**config.mk**
```make
export PLATFORM = ihp-sg13g2
export DESIGN_NAME = radar_window_rx_flat
export DESIGN_NICKNAME = d
export VERILOG_FILES = /design/src/rtl/radar_pkg.sv /design/src/rtl/radar_window_rx_if.sv /design/src/rtl/radar_pixel_fifo.sv /design/src/rtl/radar_window_rx.sv /design/src/flat_wrapper.sv
export SDC_FILE = /design/constraint.sdc
export NUM_CORES = 1
export LEC_CHECK = 0
export BUFFER_PORTS_ARGS = -buffer_cell sg13g2_buf_2
export CAP_MARGIN = 10
export CORE_ASPECT_RATIO = 1.5
export CORE_MARGIN = 35
export CORE_UTILIZATION = 29
export CTS_CLUSTER_DIAMETER = 30
export DETAILED_ROUTE_END_ITERATION = 6
export PLACE_DENSITY = 0.45
export RECOVER_POWER = 100
export SETUP_SLACK_MARGIN = 0.1
export SKIP_CTS_REPAIR_TIMING = 1
export SYNTH_ARGS = -nofsm -noshare
export SYNTH_HDL_FRONTEND = slang
export SYNTH_SLANG_ARGS = --single-unit
```
**constraint.sdc**
```tcl
create_clock -name clk -period 6.1 [get_ports clk]
set_input_delay 0.915 -clock clk [delete_from_list [all_inputs] [get_ports clk]]
set_output_delay 0.915 -clock clk [all_outputs]
set_load 0.1 [all_outputs]
```
**src/rtl/radar_pkg.sv**
```systemverilog
// Shared types and default widths for the radar pixel-window reader/receiver pair.
package radar_pkg;

  localparam int RADAR_ROW_W = 8;
  localparam int RADAR_COL_W = 8;
  localparam int RADAR_CH_W  = 4;
  localparam int RADAR_PIX_W = 16;

  typedef enum logic [1:0] {
    ST_IDLE,
    ST_ISSUE,
    ST_RECV,
    ST_DONE
  } rx_state_t;

  typedef struct packed {
    logic range;
    logic len;
    logic ovf;
    logic timeout;
  } rx_status_t;

endpackage

```
**src/rtl/radar_window_rx_if.sv**
```systemverilog
// Buffered pixel output stream (valid/ready with end-of-frame marker).
interface radar_window_rx_if #(
  parameter int PIX_W = 16
);
  logic             m_valid;
  logic             m_ready;
  logic [PIX_W-1:0] m_data;
  logic             m_last;

  modport master (output m_valid, output m_data, output m_last, input m_ready);
  modport slave  (input m_valid, input m_data, input m_last, output m_ready);
endinterface

```
**src/rtl/radar_pixel_fifo.sv**
```systemverilog
// Synchronous first-word-fall-through FIFO; read data reads as zero while empty.
module radar_pixel_fifo #(
  parameter int WIDTH = 17,
  parameter int DEPTH = 16
) (
  input  logic             clk,
  input  logic             rst,
  input  logic             wr_en,
  input  logic [WIDTH-1:0] wr_data,
  input  logic             rd_en,
  output logic [WIDTH-1:0] rd_data,
  output logic             full,
  output logic             empty
);
  localparam int AW = $clog2(DEPTH);

  logic [WIDTH-1:0] mem [DEPTH];
  logic [AW:0]      wr_ptr;
  logic [AW:0]      rd_ptr;
  logic             do_wr;
  logic             do_rd;

  assign empty   = (wr_ptr == rd_ptr);
  assign full    = (wr_ptr[AW] != rd_ptr[AW]) && (wr_ptr[AW-1:0] == rd_ptr[AW-1:0]);
  assign do_rd   = rd_en && !empty;
  // A write while full is accepted only when the head is leaving in the same cycle.
  assign do_wr   = wr_en && (!full || do_rd);
  assign rd_data = empty ? '0 : mem[rd_ptr[AW-1:0]];

  always_ff @(posedge clk) begin
    if (rst) begin
      wr_ptr <= '0;
      rd_ptr <= '0;
    end else begin
      if (do_wr) wr_ptr <= wr_ptr + (AW+1)'(1);
      if (do_rd) rd_ptr <= rd_ptr + (AW+1)'(1);
    end
  end

  always_ff @(posedge clk) begin
    if (do_wr) mem[wr_ptr[AW-1:0]] <= wr_data;
  end

endmodule

```
**src/rtl/radar_window_rx.sv**
```systemverilog
// Issues a pixel-window command to the reader, buffers the returned frame and reports status.
module radar_window_rx
  import radar_pkg::*;
#(
  parameter int ROW_W      = RADAR_ROW_W,
  parameter int COL_W      = RADAR_COL_W,
  parameter int CH_W       = RADAR_CH_W,
  parameter int PIX_W      = RADAR_PIX_W,
  parameter int FIFO_DEPTH = 16,
  parameter int TIMEOUT    = 1024
) (
  input  logic               clk,
  input  logic               rst,
  input  logic               cmd_valid,
  output logic               cmd_ready,
  input  logic [ROW_W-1:0]   cmd_row1,
  input  logic [ROW_W-1:0]   cmd_row2,
  input  logic [COL_W-1:0]   cmd_col1,
  input  logic [COL_W-1:0]   cmd_col2,
  input  logic [CH_W-1:0]    cmd_channel,
  output logic [ROW_W-1:0]   row_idx1,
  output logic [ROW_W-1:0]   row_idx2,
  output logic [COL_W-1:0]   col_idx1,
  output logic [COL_W-1:0]   col_idx2,
  output logic [CH_W-1:0]    channel_num,
  input  logic               data_start,
  input  logic               data_end,
  input  logic [PIX_W-1:0]   pixel_in,
  radar_window_rx_if.master  m,
  output logic               busy,
  output logic               done,
  output logic               err_range,
  output logic               err_len,
  output logic               err_ovf,
  output logic               err_timeout
);
  localparam int CNT_W = ROW_W + COL_W + 1;
  localparam int TMR_W = $clog2(TIMEOUT + 1);

  rx_state_t        state;
  rx_status_t       status;
  logic [TMR_W-1:0] timer;
  logic [CNT_W-1:0] count;
  logic [CNT_W-1:0] count_nxt;
  logic [CNT_W-1:0] expected;
  logic [CNT_W-1:0] win_rows;
  logic [CNT_W-1:0] win_cols;
  logic             accept;
  logic             bad_range;
  logic             capture;
  logic             fifo_full;
  logic             fifo_empty;
  logic             fifo_pop;
  logic [PIX_W:0]   fifo_rd;

  assign cmd_ready = (state == ST_IDLE) && !rst;
  assign accept    = cmd_valid && cmd_ready;
  assign bad_range = (cmd_row2 < cmd_row1) || (cmd_col2 < cmd_col1);
  assign win_rows  = CNT_W'(cmd_row2 - cmd_row1) + CNT_W'(1);
  assign win_cols  = CNT_W'(cmd_col2 - cmd_col1) + CNT_W'(1);

  // Reader streams gap-free from data_start through data_end, so every RECV cycle carries a pixel.
  assign capture   = ((state == ST_ISSUE) && data_start) || (state == ST_RECV);
  assign count_nxt = (&count) ? count : count + CNT_W'(1);
  assign fifo_pop  = m.m_valid && m.m_ready;

  assign busy        = (state != ST_IDLE);
  assign done        = (state == ST_DONE);
  assign err_range   = status.range;
  assign err_len     = status.len;
  assign err_ovf     = status.ovf;
  assign err_timeout = status.timeout;

  assign m.m_valid = !fifo_empty;
  assign m.m_data  = fifo_rd[PIX_W-1:0];
  assign m.m_last  = fifo_rd[PIX_W];

  radar_pixel_fifo #(
    .WIDTH (PIX_W + 1),
    .DEPTH (FIFO_DEPTH)
  ) u_fifo (
    .clk     (clk),
    .rst     (rst),
    .wr_en   (capture),
    .wr_data ({data_end, pixel_in}),
    .rd_en   (fifo_pop),
    .rd_data (fifo_rd),
    .full    (fifo_full),
    .empty   (fifo_empty)
  );

  always_ff @(posedge clk) begin
    if (rst) begin
      state       <= ST_IDLE;
      status      <= '0;
      timer       <= '0;
      count       <= '0;
      expected    <= '0;
      row_idx1    <= '0;
      row_idx2    <= '0;
      col_idx1    <= '0;
      col_idx2    <= '0;
      channel_num <= '0;
    end else begin
      case (state)
        ST_IDLE: begin
          if (accept) begin
            if (bad_range) begin
              status       <= '0;
              status.range <= 1'b1;
              state        <= ST_DONE;
            end else begin
              row_idx1    <= cmd_row1;
              row_idx2    <= cmd_row2;
              col_idx1    <= cmd_col1;
              col_idx2    <= cmd_col2;
              channel_num <= cmd_channel;
              expected    <= win_rows * win_cols;
              status      <= '0;
              timer       <= '0;
              count       <= '0;
              state       <= ST_ISSUE;
            end
          end
        end
        ST_ISSUE: begin
          timer <= timer + TMR_W'(1);
          if (data_start) begin
            count <= count_nxt;
            if (data_end) begin
              status.len <= (count_nxt != expected);
              state      <= ST_DONE;
            end else begin
              state <= ST_RECV;
            end
          end else if (timer == TMR_W'(TIMEOUT - 1)) begin
            status.timeout <= 1'b1;
            state          <= ST_DONE;
          end
        end
        ST_RECV: begin
          count <= count_nxt;
          if (data_end) begin
            status.len <= (count_nxt != expected);
            state      <= ST_DONE;
          end
        end
        default: state <= ST_IDLE;
      endcase
      if (capture && fifo_full && !fifo_pop) status.ovf <= 1'b1;
    end
  end

endmodule

```
**src/flat_wrapper.sv**
```systemverilog
// flat-port wrapper written by rule: the top's interface ports become plain ports
module radar_window_rx_flat import radar_pkg::*;
#(
  parameter int ROW_W      = RADAR_ROW_W,
  parameter int COL_W      = RADAR_COL_W,
  parameter int CH_W       = RADAR_CH_W,
  parameter int PIX_W      = RADAR_PIX_W,
  parameter int FIFO_DEPTH = 16,
  parameter int TIMEOUT    = 1024
)
  (clk, rst, cmd_valid, cmd_ready, cmd_row1, cmd_row2, cmd_col1, cmd_col2, cmd_channel, row_idx1, row_idx2, col_idx1, col_idx2, channel_num, data_start, data_end, pixel_in, busy, done, err_range, err_len, err_ovf, err_timeout, m_m_valid, m_m_data, m_m_last, m_m_ready);
  radar_window_rx_if #(.PIX_W(PIX_W)) m_i ();
  input  logic clk;
  input  logic rst;
  input  logic cmd_valid;
  output logic cmd_ready;
  input  logic [ROW_W-1:0] cmd_row1;
  input  logic [ROW_W-1:0] cmd_row2;
  input  logic [COL_W-1:0] cmd_col1;
  input  logic [COL_W-1:0] cmd_col2;
  input  logic [CH_W-1:0] cmd_channel;
  output logic [ROW_W-1:0] row_idx1;
  output logic [ROW_W-1:0] row_idx2;
  output logic [COL_W-1:0] col_idx1;
  output logic [COL_W-1:0] col_idx2;
  output logic [CH_W-1:0] channel_num;
  input  logic data_start;
  input  logic data_end;
  input  logic [PIX_W-1:0] pixel_in;
  output logic busy;
  output logic done;
  output logic err_range;
  output logic err_len;
  output logic err_ovf;
  output logic err_timeout;
  output wire logic [$bits(m_i.m_valid)-1:0] m_m_valid;
  output wire logic [$bits(m_i.m_data)-1:0] m_m_data;
  output wire logic [$bits(m_i.m_last)-1:0] m_m_last;
  input wire logic [$bits(m_i.m_ready)-1:0] m_m_ready;
  assign m_m_valid = m_i.m_valid;
  assign m_m_data = m_i.m_data;
  assign m_m_last = m_i.m_last;
  assign m_i.m_ready = m_m_ready;
  radar_window_rx #(.ROW_W(ROW_W), .COL_W(COL_W), .CH_W(CH_W), .PIX_W(PIX_W), .FIFO_DEPTH(FIFO_DEPTH), .TIMEOUT(TIMEOUT)) u_core (.clk(clk), .rst(rst), .cmd_valid(cmd_valid), .cmd_ready(cmd_ready), .cmd_row1(cmd_row1), .cmd_row2(cmd_row2), .cmd_col1(cmd_col1), .cmd_col2(cmd_col2), .cmd_channel(cmd_channel), .row_idx1(row_idx1), .row_idx2(row_idx2), .col_idx1(col_idx1), .col_idx2(col_idx2), .channel_num(channel_num), .data_start(data_start), .data_end(data_end), .pixel_in(pixel_in), .m(m_i), .busy(busy), .done(done), .err_range(err_range), .err_len(err_len), .err_ovf(err_ovf), .err_timeout(err_timeout));
endmodule
```
==> results.py, run 1 <==
metrics = {
    "route": {
        "vias": 21700,
        "drtIter0Drc": 1312,
        "drt_pass1_iterations": 4,
        "post_drt_wl_per_cell_um": 33.6,
        "drc": 0,
        "vias_per_cell": 6.26,
        "antenna_left": 0,
        "drt-total-wl_mm": 116,
    },
    "cells_and_area": {
        "syn2layout_area_growth_pct": 17.4,
        "n_antenna_cell": 0,
        "fin_area_um2": 56400,
        "final_nets": 3436,
        "final_cell_mix": "dfrbpq_1 (373), tiehi (373), buf_1 (301), mux2_1 (288), nor2_1 (218)",
        "fillers": 10700,
        "final_layout_size_suffix_gt1_share_pct": 7.88,
    },
    "global_route": {
        "grt_pass1_wl_mm": 168,
        "grt_util_all_layers_pct": 6.56,
        "grt.overflow.total": 0,
        "grt_max_degree": 17,
        "antenna_found_initial": 0,
        "grt_pass1_vias": 21400,
    },
    "setup_path": {
        "critPathArrivalTime_ns": 5.76,
        "crit_type": "in -> reg",
        "cp_data_required_time_ns": 6.30,
        "cp-start-kind": "primary input",
        "critPathCaptureType": "register",
        "slowest_delay_ns": 0.51,
        "slowest_stage": "xnor2_1",
        "critPathMaxFanout": 8,
        "cp_common_cell": "xnor2_1",
        "cp_top_family": "XOR/XNOR gates",
        "path_buf_inv": 4,
    },
    "placed_design": {
        "hpwl_mm": 92.8,
        "globalplace.congestion": 0.507,
        "port_buffers": 118,
        "dpl_cell_area_um2": 50000,
    },
    "clock_tree": {
        "tritoncts": "built",
        "cts_buffers": 120,
        "h-tree-depth": 4,
        "cts_root_buf": "buf_16",
        "clk_path_buf_depth": 3,
        "clock_sinks": 373,
        "insertion_delay_ns": 0.37,
        "cts.clk_slew.worst_paths_ns": 0.02,
    },
    "timing": {
        "setup_tns_ns": 0,
        "worst_clock_skew_ns": 0.0382,
        "rsz0062_at_grt": "false",
        "finalCriticalPeriod_ns": 5.56,
        "max_freq_ghz": 0.180,
        "hold_viol": 0,
        "finalCritPeriodShare_pct": 91.1,
        "max_slew.worst_pin.slew_ns": 0.695,
        "finalMaxSlewViolations": 0,
        "drv_fanout": 1,
        "slew_headroom_pct": 72.3,
        "setup_viol_count_final": 0,
    },
    "synthesis": {
        "avgSynthCellArea_um2": 16.5,
        "syn_area_um2": 48000,
        "syn_inst": 2907,
        "synthDistinctLibCells": 42,
        "ys_seq_area_share_pct": 38.0,
        "synth-seq-cells": 373,
        "yosysWarnings": 1,
    },
    "pwr": {
        "p_leak_uw": 7.06,
        "total_power_uw": 12500,
        "p_per_area_nw_per_um2": 222,
        "vdd_ir_drop_max_uv": 4460,
    },
    "floorplan": {
        "core_area_um2": 164000,
        "n_tap_cell": 0,
        "core.rowCount": 131,
        "die_y_um": 569,
        "initial_core_util_pct": 29.2,
        "die-area_um2": 229000,
        "die_w_um": 402,
        "boundaryPins": 119,
    },
    "status": {
        "failed_checks": "max-fanout violations",
        "outcome": "finished, violations left",
    },
    "job": {
        "cap_violations": 0,
    },
    "hold_path": {
        "hold_path_class": "reg -> reg",
    },
}
-- metal layers --
metal	wire length (um)	vias to the layer above	GRT usage [%]
Metal3	47100	513	9.65
Metal2	64100	9998	16.9
Metal4	5010	6	0.451
Metal5	66	-	0
Metal1	-	11200	-
-- synthesized netlist by cell type, drive strengths merged --
master  number  area share [%]
inv         55            0.63
a21o        37            0.98
nor2b       52             1.0
and3        17            0.45
nand3b      39             1.0
or4         10            0.30
nand3       76             1.4
nand4       28            0.63
nor3        79             1.6
buf        382             7.4
a22oi       55             1.2
nand2      203             3.1
and4         2           0.060
nand2b      75             1.4
or2         34            0.64
nor4        37            0.97
xor2        70             2.1
tiehi        1           0.015
o21ai      215             4.1
mux2       289              11
or3         23            0.61
nor2       225             3.5
mux4        85             6.7
a21oi      168             3.3
a221oi      58             1.8
xnor2      172             5.2
and2        47            0.89
dfrbpq     373              38
-- path summary, 6_finish.rpt --
kind | depth (start not counted) | slack [ns] | start | to
worst min-delay path | 2 | 0.29 | u_core.row_idx1[5]$_SDFFE_PP0P_ | u_core.row_idx1[5]$_SDFFE_PP0P_
worst max register to register | 22 | 2.04 | u_core.count[2]$_SDFFE_PP0P_ | u_core.err_len$_SDFFE_PP0P_
worst min register to register | 2 | 0.29 | u_core.row_idx1[5]$_SDFFE_PP0P_ | u_core.row_idx1[5]$_SDFFE_PP0P_
worst max-delay path | 26 | 0.54 | cmd_col1[0] | u_core.expected[14]$_SDFFE_PP0P_
-- logic make-up after synthesis --
group                     count (synthesis)  synth area share [%]
other                                     1                0.0151
AOI/OAI and AO/OA                       533                  11.3
and+or+nand+nor                         947                  17.6
xor gates and xnor gates                242                  7.31
DFF                                     373                  38.0
buffers and inverters                   437                  8.05
muxes                                   374                  17.7
-- worst min-delay path, cell delays in order, from the launching register on --
cell and delay, ns:
dfrbpq_1 0.17, nand2b_1 0.04, o21ai_1 0.05
-- power breakdown --
part	internal, uW	total [uW]	switching [uW]
sequential	3610	3700	85.8
combinational	1800	4440	2640
clock	3220	4390	1170
-- cell type report --
cell class	count	area (um2)	area share (%)
Sequential cell	373	18300	32.4
Clock inverter	69	454	0.804
Clock buffer	139	6090	10.8
Tie cell	373	2710	4.80
Inverter	55	301	0.534
Multi-Input combinational cell	2096	25900	45.9
Timing Repair Buffer	359	2710	4.81
-- sequential cells by signal, indices dropped and copies added (netlist names), 4 cells and up, named ones only --
signal / count
u_core.expected: 17
u_core.count: 17
u_core.col_idx1: 8
u_core.timer: 11
u_core.row_idx2: 8
u_core.channel_num: 4
u_core.u_fifo.wr_ptr: 5
u_core.col_idx2: 8
u_core.u_fifo.mem: 272
u_core.u_fifo.rd_ptr: 5
u_core.row_idx1: 8
-- through the flow --
stage                     hold WS, ns  cells  setup slack, ns  util, %
after floorplan                 0.280   3279             1.61        -
after global placement          0.288   3256            0.461     30.4
after detailed placement        0.288   3256            0.396     30.4
after CTS                       0.297   3464            0.793     34.4
after global routing            0.308   3464            0.137     34.3
final                           0.292   3464            0.542     34.3
Power figures use the tool's default switching activity.
==> inputs of run 2 (changes only) <==
--- a/config.mk
+++ b/config.mk
@@ -12,7 +12,7 @@
 export CORE_UTILIZATION = 29
 export CTS_CLUSTER_DIAMETER = 30
 export DETAILED_ROUTE_END_ITERATION = 6
-export PLACE_DENSITY = 0.45
+export PLACE_DENSITY = 0.42
 export RECOVER_POWER = 100
 export SETUP_SLACK_MARGIN = 0.1
 export SKIP_CTS_REPAIR_TIMING = 1
==> results.py, run 2 (synthesis gave the netlist of run 1 again) <==
metrics = {
    "clock_tree": {
        "clock_sinks": 373,
        "cts.clk_slew.worst_paths_ns": 0.02,
        "h-tree-depth": 4,
        "tritoncts": "built",
        "clk_path_buf_depth": 3,
        "cts_root_buf": "buf_16",
        "cts_buffers": 121,
        "insertion_delay_ns": 0.36,
    },
    "floorplan": {
        "boundaryPins": 119,
        "die_y_um": 569,
        "core_area_um2": 164000,
        "die_w_um": 402,
        "n_tap_cell": 0,
        "initial_core_util_pct": 29.2,
        "die-area_um2": 229000,
        "core.rowCount": 131,
    },
    "setup_path": {
        "setup.worst_path.end": "u_core.expected[16]$_SDFFE_PP0P_",
        "r2r-end": "u_core.err_len$_SDFFE_PP0P_",
        "critPathMaxFanout": 8,
        "cp_top_family": "simple AND/OR/NAND/NOR gates",
        "critPathArrivalTime_ns": 5.73,
        "slowest_stage": "nand2_1",
        "cp.depth": 28,
        "reg2reg_slack_ns": 1.94,
        "r2r_start": "u_core.count[1]$_SDFFE_PP0P_",
        "startpoint": "cmd_col1[0]",
        "slowest_delay_ns": 0.41,
        "critPathCaptureType": "register",
        "cp-start-kind": "primary input",
        "path_buf_inv": 5,
        "crit_type": "in -> reg",
        "cp_common_cell": "buf_1",
        "reg2regPathDepth": 23,
        "cp_data_required_time_ns": 6.32,
    },
    "timing": {
        "setup_tns_ns": 0,
        "max_slew.worst_pin.slew_ns": 0.591,
        "drv_fanout": 1,
        "finalCriticalPeriod_ns": 5.51,
        "hold_viol": 0,
        "rsz0062_at_grt": "false",
        "max_freq_ghz": 0.182,
        "slew_headroom_pct": 76.4,
        "finalMaxSlewViolations": 0,
        "finalCritPeriodShare_pct": 90.3,
        "setup_viol_count_final": 0,
        "worst_clock_skew_ns": 0.0191,
    },
    "pwr": {
        "p_per_area_nw_per_um2": 223,
        "vdd_ir_drop_max_uv": 4140,
        "p_leak_uw": 7.05,
        "total_power_uw": 12600,
    },
    "placed_design": {
        "hpwl_mm": 97.3,
        "globalplace.congestion": 0.505,
        "port_buffers": 118,
    },
    "route": {
        "post_drt_wl_per_cell_um": 35.1,
        "wl_metal4_mm": 7.63,
        "metal2Wirelength_mm": 67.9,
        "antenna_left": 0,
        "drt-total-wl_mm": 121,
        "vias_per_cell": 6.39,
        "wl_metal3_mm": 45.8,
        "vias": 22100,
        "drtIter0Drc": 1327,
        "drc": 0,
        "drt_pass1_iterations": 4,
    },
    "global_route": {
        "grt_max_degree": 17,
        "grt_pass1_vias": 22000,
        "grt_util_all_layers_pct": 6.85,
        "grt.overflow.total": 0,
        "antenna_found_initial": 1,
        "grt_pass1_wl_mm": 176,
    },
    "cells_and_area": {
        "n_antenna_cell": 0,
        "largest_reg_flops": 272,
        "final_cell_mix": "dfrbpq_1 (373), tiehi (373), buf_1 (294), mux2_1 (288), nor2_1 (219)",
        "final_nets": 3429,
        "syn2layout_area_growth_pct": 17.6,
        "final_layout_size_suffix_gt1_share_pct": 8.16,
    },
    "hold_path": {
        "worstHoldPathCells": 2,
        "hold_path_class": "reg -> reg",
    },
    "job": {
        "cap_violations": 0,
    },
    "status": {
        "failed_checks": "max-fanout violations",
        "outcome": "finished, violations left",
    },
}
-- run 2: cell count changes in the layout (fill, tap and decap cells not counted), sizes merged --
cell / change
inv: -6
buf: -1
-- run 2: final cells by class --
cell class / instances / area [um2]
tie cells: 373 / 2710
inverters: 55 / 301
clock inverters: 63 / 443
flip-flops and latches: 373 / 18300
multi-input cells: 2096 / 25900
repair buffers: 351 / 2650
fillers: 10700 / 108000
clock buffers: 146 / 6270
-- run 2: worst min-delay path by stage --
| stage | from | endpoint | slack [ns] |
|---|---|---|---|
| 5_1_grt | u_core.row_idx2[1]$_SDFFE_PP0P_ | u_core.row_idx2[1]$_SDFFE_PP0P_ | 0.31 |
| 6_report | u_core.row_idx2[0]$_SDFFE_PP0P_ | u_core.row_idx2[0]$_SDFFE_PP0P_ | 0.30 |
| 3_3_place_gp | u_core.col_idx2[1]$_SDFFE_PP0P_ | u_core.col_idx2[1]$_SDFFE_PP0P_ | 0.29 |
| 3_5_place_dp | u_core.row_idx2[3]$_SDFFE_PP0P_ | u_core.row_idx2[3]$_SDFFE_PP0P_ | 0.29 |
| 4_1_cts | u_core.col_idx1[1]$_SDFFE_PP0P_ | u_core.col_idx1[1]$_SDFFE_PP0P_ | 0.30 |
| 2_1_floorplan | u_core.count[3]$_SDFFE_PP0P_ | u_core.count[3]$_SDFFE_PP0P_ | 0.28 |
-- run 2: tightest hold or removal path: stages (launching register included) --
cell	delay (ns)
dfrbpq_1	0.17
nand3b_1	0.05
o21ai_1	0.04
-- run 2: per-layer routing --
| layer | part of all wire, % | global-route usage (%) | vias up |
|---|---|---|---|
| Metal1 | - | - | 11200 |
| Metal2 | 56 | 18.3 | 10300 |
| Metal3 | 38 | 9.33 | 664 |
| Metal4 | 6.3 | 0.741 | 8 |
| Metal5 | 0.022 | 0 | - |
-- run 2: through the flow --
| step | instances | area, um2 | utilization [%] | worst slack, ns | hold slack, ns |
|---|---|---|---|---|---|
| after floorplan | 3279 | 50700 | - | 1.61 | 0.280 |
| after global placement | 3248 | 50000 | 30.4 | 0.382 | 0.289 |
| final | 3457 | 56500 | 34.4 | 0.593 | 0.298 |
| after global routing | 3457 | 56500 | 34.4 | 0.211 | 0.309 |
| after CTS | 3457 | 56700 | 34.5 | 0.756 | 0.302 |
| after detailed placement | 3248 | 50000 | 30.4 | 0.362 | 0.289 |
-- run 2: report_power, final --
part           switching (uW)  internal (uW)
Clock                    1190           3320
Combinational            2620           1790
Sequential               89.4           3610
Total                    3900           8720
==> inputs of run 3 (changes only) <==
--- a/config.mk
+++ b/config.mk
@@ -18,4 +18,5 @@
 export SKIP_CTS_REPAIR_TIMING = 1
 export SYNTH_ARGS = -nofsm -noshare
 export SYNTH_HDL_FRONTEND = slang
+export SYNTH_HIERARCHICAL = 1
 export SYNTH_SLANG_ARGS = --single-unit
==> results.py, run 3 <==
metrics = {
    "status": {
        "outcome": "finished, violations left",
        "failed_checks": "max-fanout violations",
    },
    "timing": {
        "finalMaxSlewViolations": 0,
        "max_slew.worst_pin.slew_ns": 0.840,
        "layout_setup_ws_ns": 0.478,
        "hold_viol": 0,
        "setup_tns_ns": 0,
        "finalCritPeriodShare_pct": 92.2,
        "worst_clock_skew_ns": 0.0109,
        "drv_fanout": 1,
        "max_freq_ghz": 0.178,
        "fin_hold_ws_ns": 0.287,
        "setup_viol_count_final": 0,
        "rsz0062_at_grt": "false",
        "finalCriticalPeriod_ns": 5.62,
        "slew_headroom_pct": 66.5,
    },
    "placed_design": {
        "dp.cells": 3046,
        "dp_slack_ns": 0.135,
        "globalplace.congestion": 0.520,
        "dpl_cell_area_um2": 47200,
        "hpwl_mm": 85.4,
        "port_buffers": 118,
    },
    "cells_and_area": {
        "final_nets": 3270,
        "largest_reg_flops": 272,
        "fin_area_um2": 55700,
        "fillers": 9833,
        "syn2layout_area_growth_pct": 22.5,
        "final_layout_size_suffix_gt1_share_pct": 8.62,
        "n_antenna_cell": 0,
        "final_cell_mix": "dfrbpq_1 (373), tiehi (373), buf_1 (287), mux2_1 (284), o21ai_1 (241)",
        "instances_no_fill": 3296,
    },
    "floorplan": {
        "n_tap_cell": 0,
        "boundaryPins": 119,
        "die_y_um": 555,
        "die-area_um2": 218000,
        "die_w_um": 393,
        "core.rowCount": 127,
        "core_area_um2": 155000,
        "initial_core_util_pct": 29.3,
    },
    "setup_path": {
        "cp_data_required_time_ns": 6.36,
        "cp_top_family": "compound AO/OA/AOI/OAI gates",
        "path_buf_inv": 4,
        "critPathArrivalTime_ns": 5.88,
        "slowest_delay_ns": 0.40,
        "crit_type": "in -> reg",
        "critPathCaptureType": "register",
        "critPathMaxFanout": 8,
        "slowest_stage": "nor2_1",
        "cp-start-kind": "primary input",
    },
    "route": {
        "drc": 0,
        "drt-total-wl_mm": 107,
        "wl_metal4_mm": 4.32,
        "antenna_left": 0,
        "post_drt_wl_per_cell_um": 32.5,
        "vias_per_cell": 6.16,
        "drt_pass1_iterations": 5,
        "metal2Wirelength_mm": 62.2,
        "vias": 20300,
        "maxUsedRoutingLayer": "Metal5",
        "drtIter0Drc": 1110,
        "wl_metal3_mm": 40.4,
    },
    "global_route": {
        "grt_max_degree": 17,
        "grt_util_all_layers_pct": 6.30,
        "grt_pass1_vias": 20700,
        "grt.overflow.total": 0,
        "antenna_found_initial": 1,
        "grt_pass1_wl_mm": 158,
    },
    "job": {
        "cap_violations": 0,
    },
    "clock_tree": {
        "tritoncts": "built",
        "clk_path_buf_depth": 4,
        "clock_sinks": 373,
        "cts_buffers": 163,
        "cts.clk_slew.worst_paths_ns": 0.02,
        "h-tree-depth": 5,
        "cts_root_buf": "buf_16",
        "insertion_delay_ns": 0.40,
    },
    "hold_path": {
        "hold_path_class": "reg -> reg",
    },
    "pwr": {
        "p_leak_uw": 6.58,
        "vdd_ir_drop_max_uv": 15000,
        "p_per_area_nw_per_um2": 242,
    },
    "synthesis": {
        "synth_top_cells_by_area": "dfrbpq_1 (40%), mux2_1 (11%), mux4_1 (5.7%)",
        "synth-seq-cells": 373,
        "post-synth-top-count-cell": "dfrbpq_1",
        "yosys.area.top_type": "dfrbpq_1",
        "avgSynthCellArea_um2": 17.0,
        "synthDistinctLibCells": 41,
        "syn_area_um2": 45500,
        "ys_seq_area_share_pct": 40.2,
        "synth_common_cells": "dfrbpq_1 (373), mux2_1 (284), o21ai_1 (241)",
        "synth_top_area_share_pct": 40.2,
        "syn_inst": 2672,
        "synth-main-ff-cell": "dfrbpq_1",
        "yosysWarnings": 5,
    },
}
-- run 3: layout make-up --
class | count | area (um2) | area share (%)
clock buffers | 189 | 8310 | 14.9
clock inverters | 60 | 385 | 0.690
inverters | 41 | 223 | 0.400
multi-input cells | 1914 | 23200 | 41.7
flip-flops and latches | 373 | 18300 | 32.8
tie cells | 373 | 2710 | 4.86
repair buffers | 346 | 2620 | 4.70
-- run 3: stage by stage --
| step | utilization [%] | power [uW] |
|---|---|---|
| final | 35.9 | 13500 |
| after global routing | 35.9 | 14100 |
| after CTS | 36.0 | 13600 |
| after detailed placement | 30.4 | 7780 |
| after global placement | 30.4 | 7760 |
| after floorplan | - | 7180 |
-- run 3: tightest hold or removal path, delay by kind of cell (launching register included) --
kind	cells	cell delay (ns)
AOI/OAI and AO/OA	1	0.04
DFF	1	0.17
and+or+nand+nor	1	0.04
-- run 3: kinds of logic after synthesis --
logic type,count (synthesis),share of synthesized area [%]
AND/OR/NAND/NOR,792,15.1
AO/OA/AOI/OAI,560,12.4
buffers and inverters,383,8.66
flip-flops,373,40.2
multiplexers,352,17.0
XOR/XNOR,210,6.70
other,2,0.0319
-- run 3: per-layer routing --
| layer | GRT usage [%] | vias up |
|---|---|---|
| Metal5 | 0 | - |
| Metal4 | 0.391 | 10 |
| Metal3 | 8.76 | 506 |
| Metal2 | 16.8 | 9290 |
| Metal1 | - | 10500 |
-- run 3: path summary, 6_finish.rpt --
kind	end	cells after the start	slack (ns)	startpoint
hold / removal	u_core/row_idx1[3]$_SDFFE_PP0P_	2	0.29	u_core/row_idx1[3]$_SDFFE_PP0P_
setup reg to reg	u_core/err_len$_SDFFE_PP0P_	18	2.40	u_core/count[0]$_SDFFE_PP0P_
hold reg to reg	u_core/row_idx1[3]$_SDFFE_PP0P_	2	0.29	u_core/row_idx1[3]$_SDFFE_PP0P_
setup / recovery	u_core/expected[16]$_SDFFE_PP0P_	28	0.48	cmd_col1[1]
-- run 3: power breakdown --
group	switching, uW	total, uW	internal, uW
clock	1380	5770	4380
combinational	2330	4000	1670
sequential	87.9	3700	3620
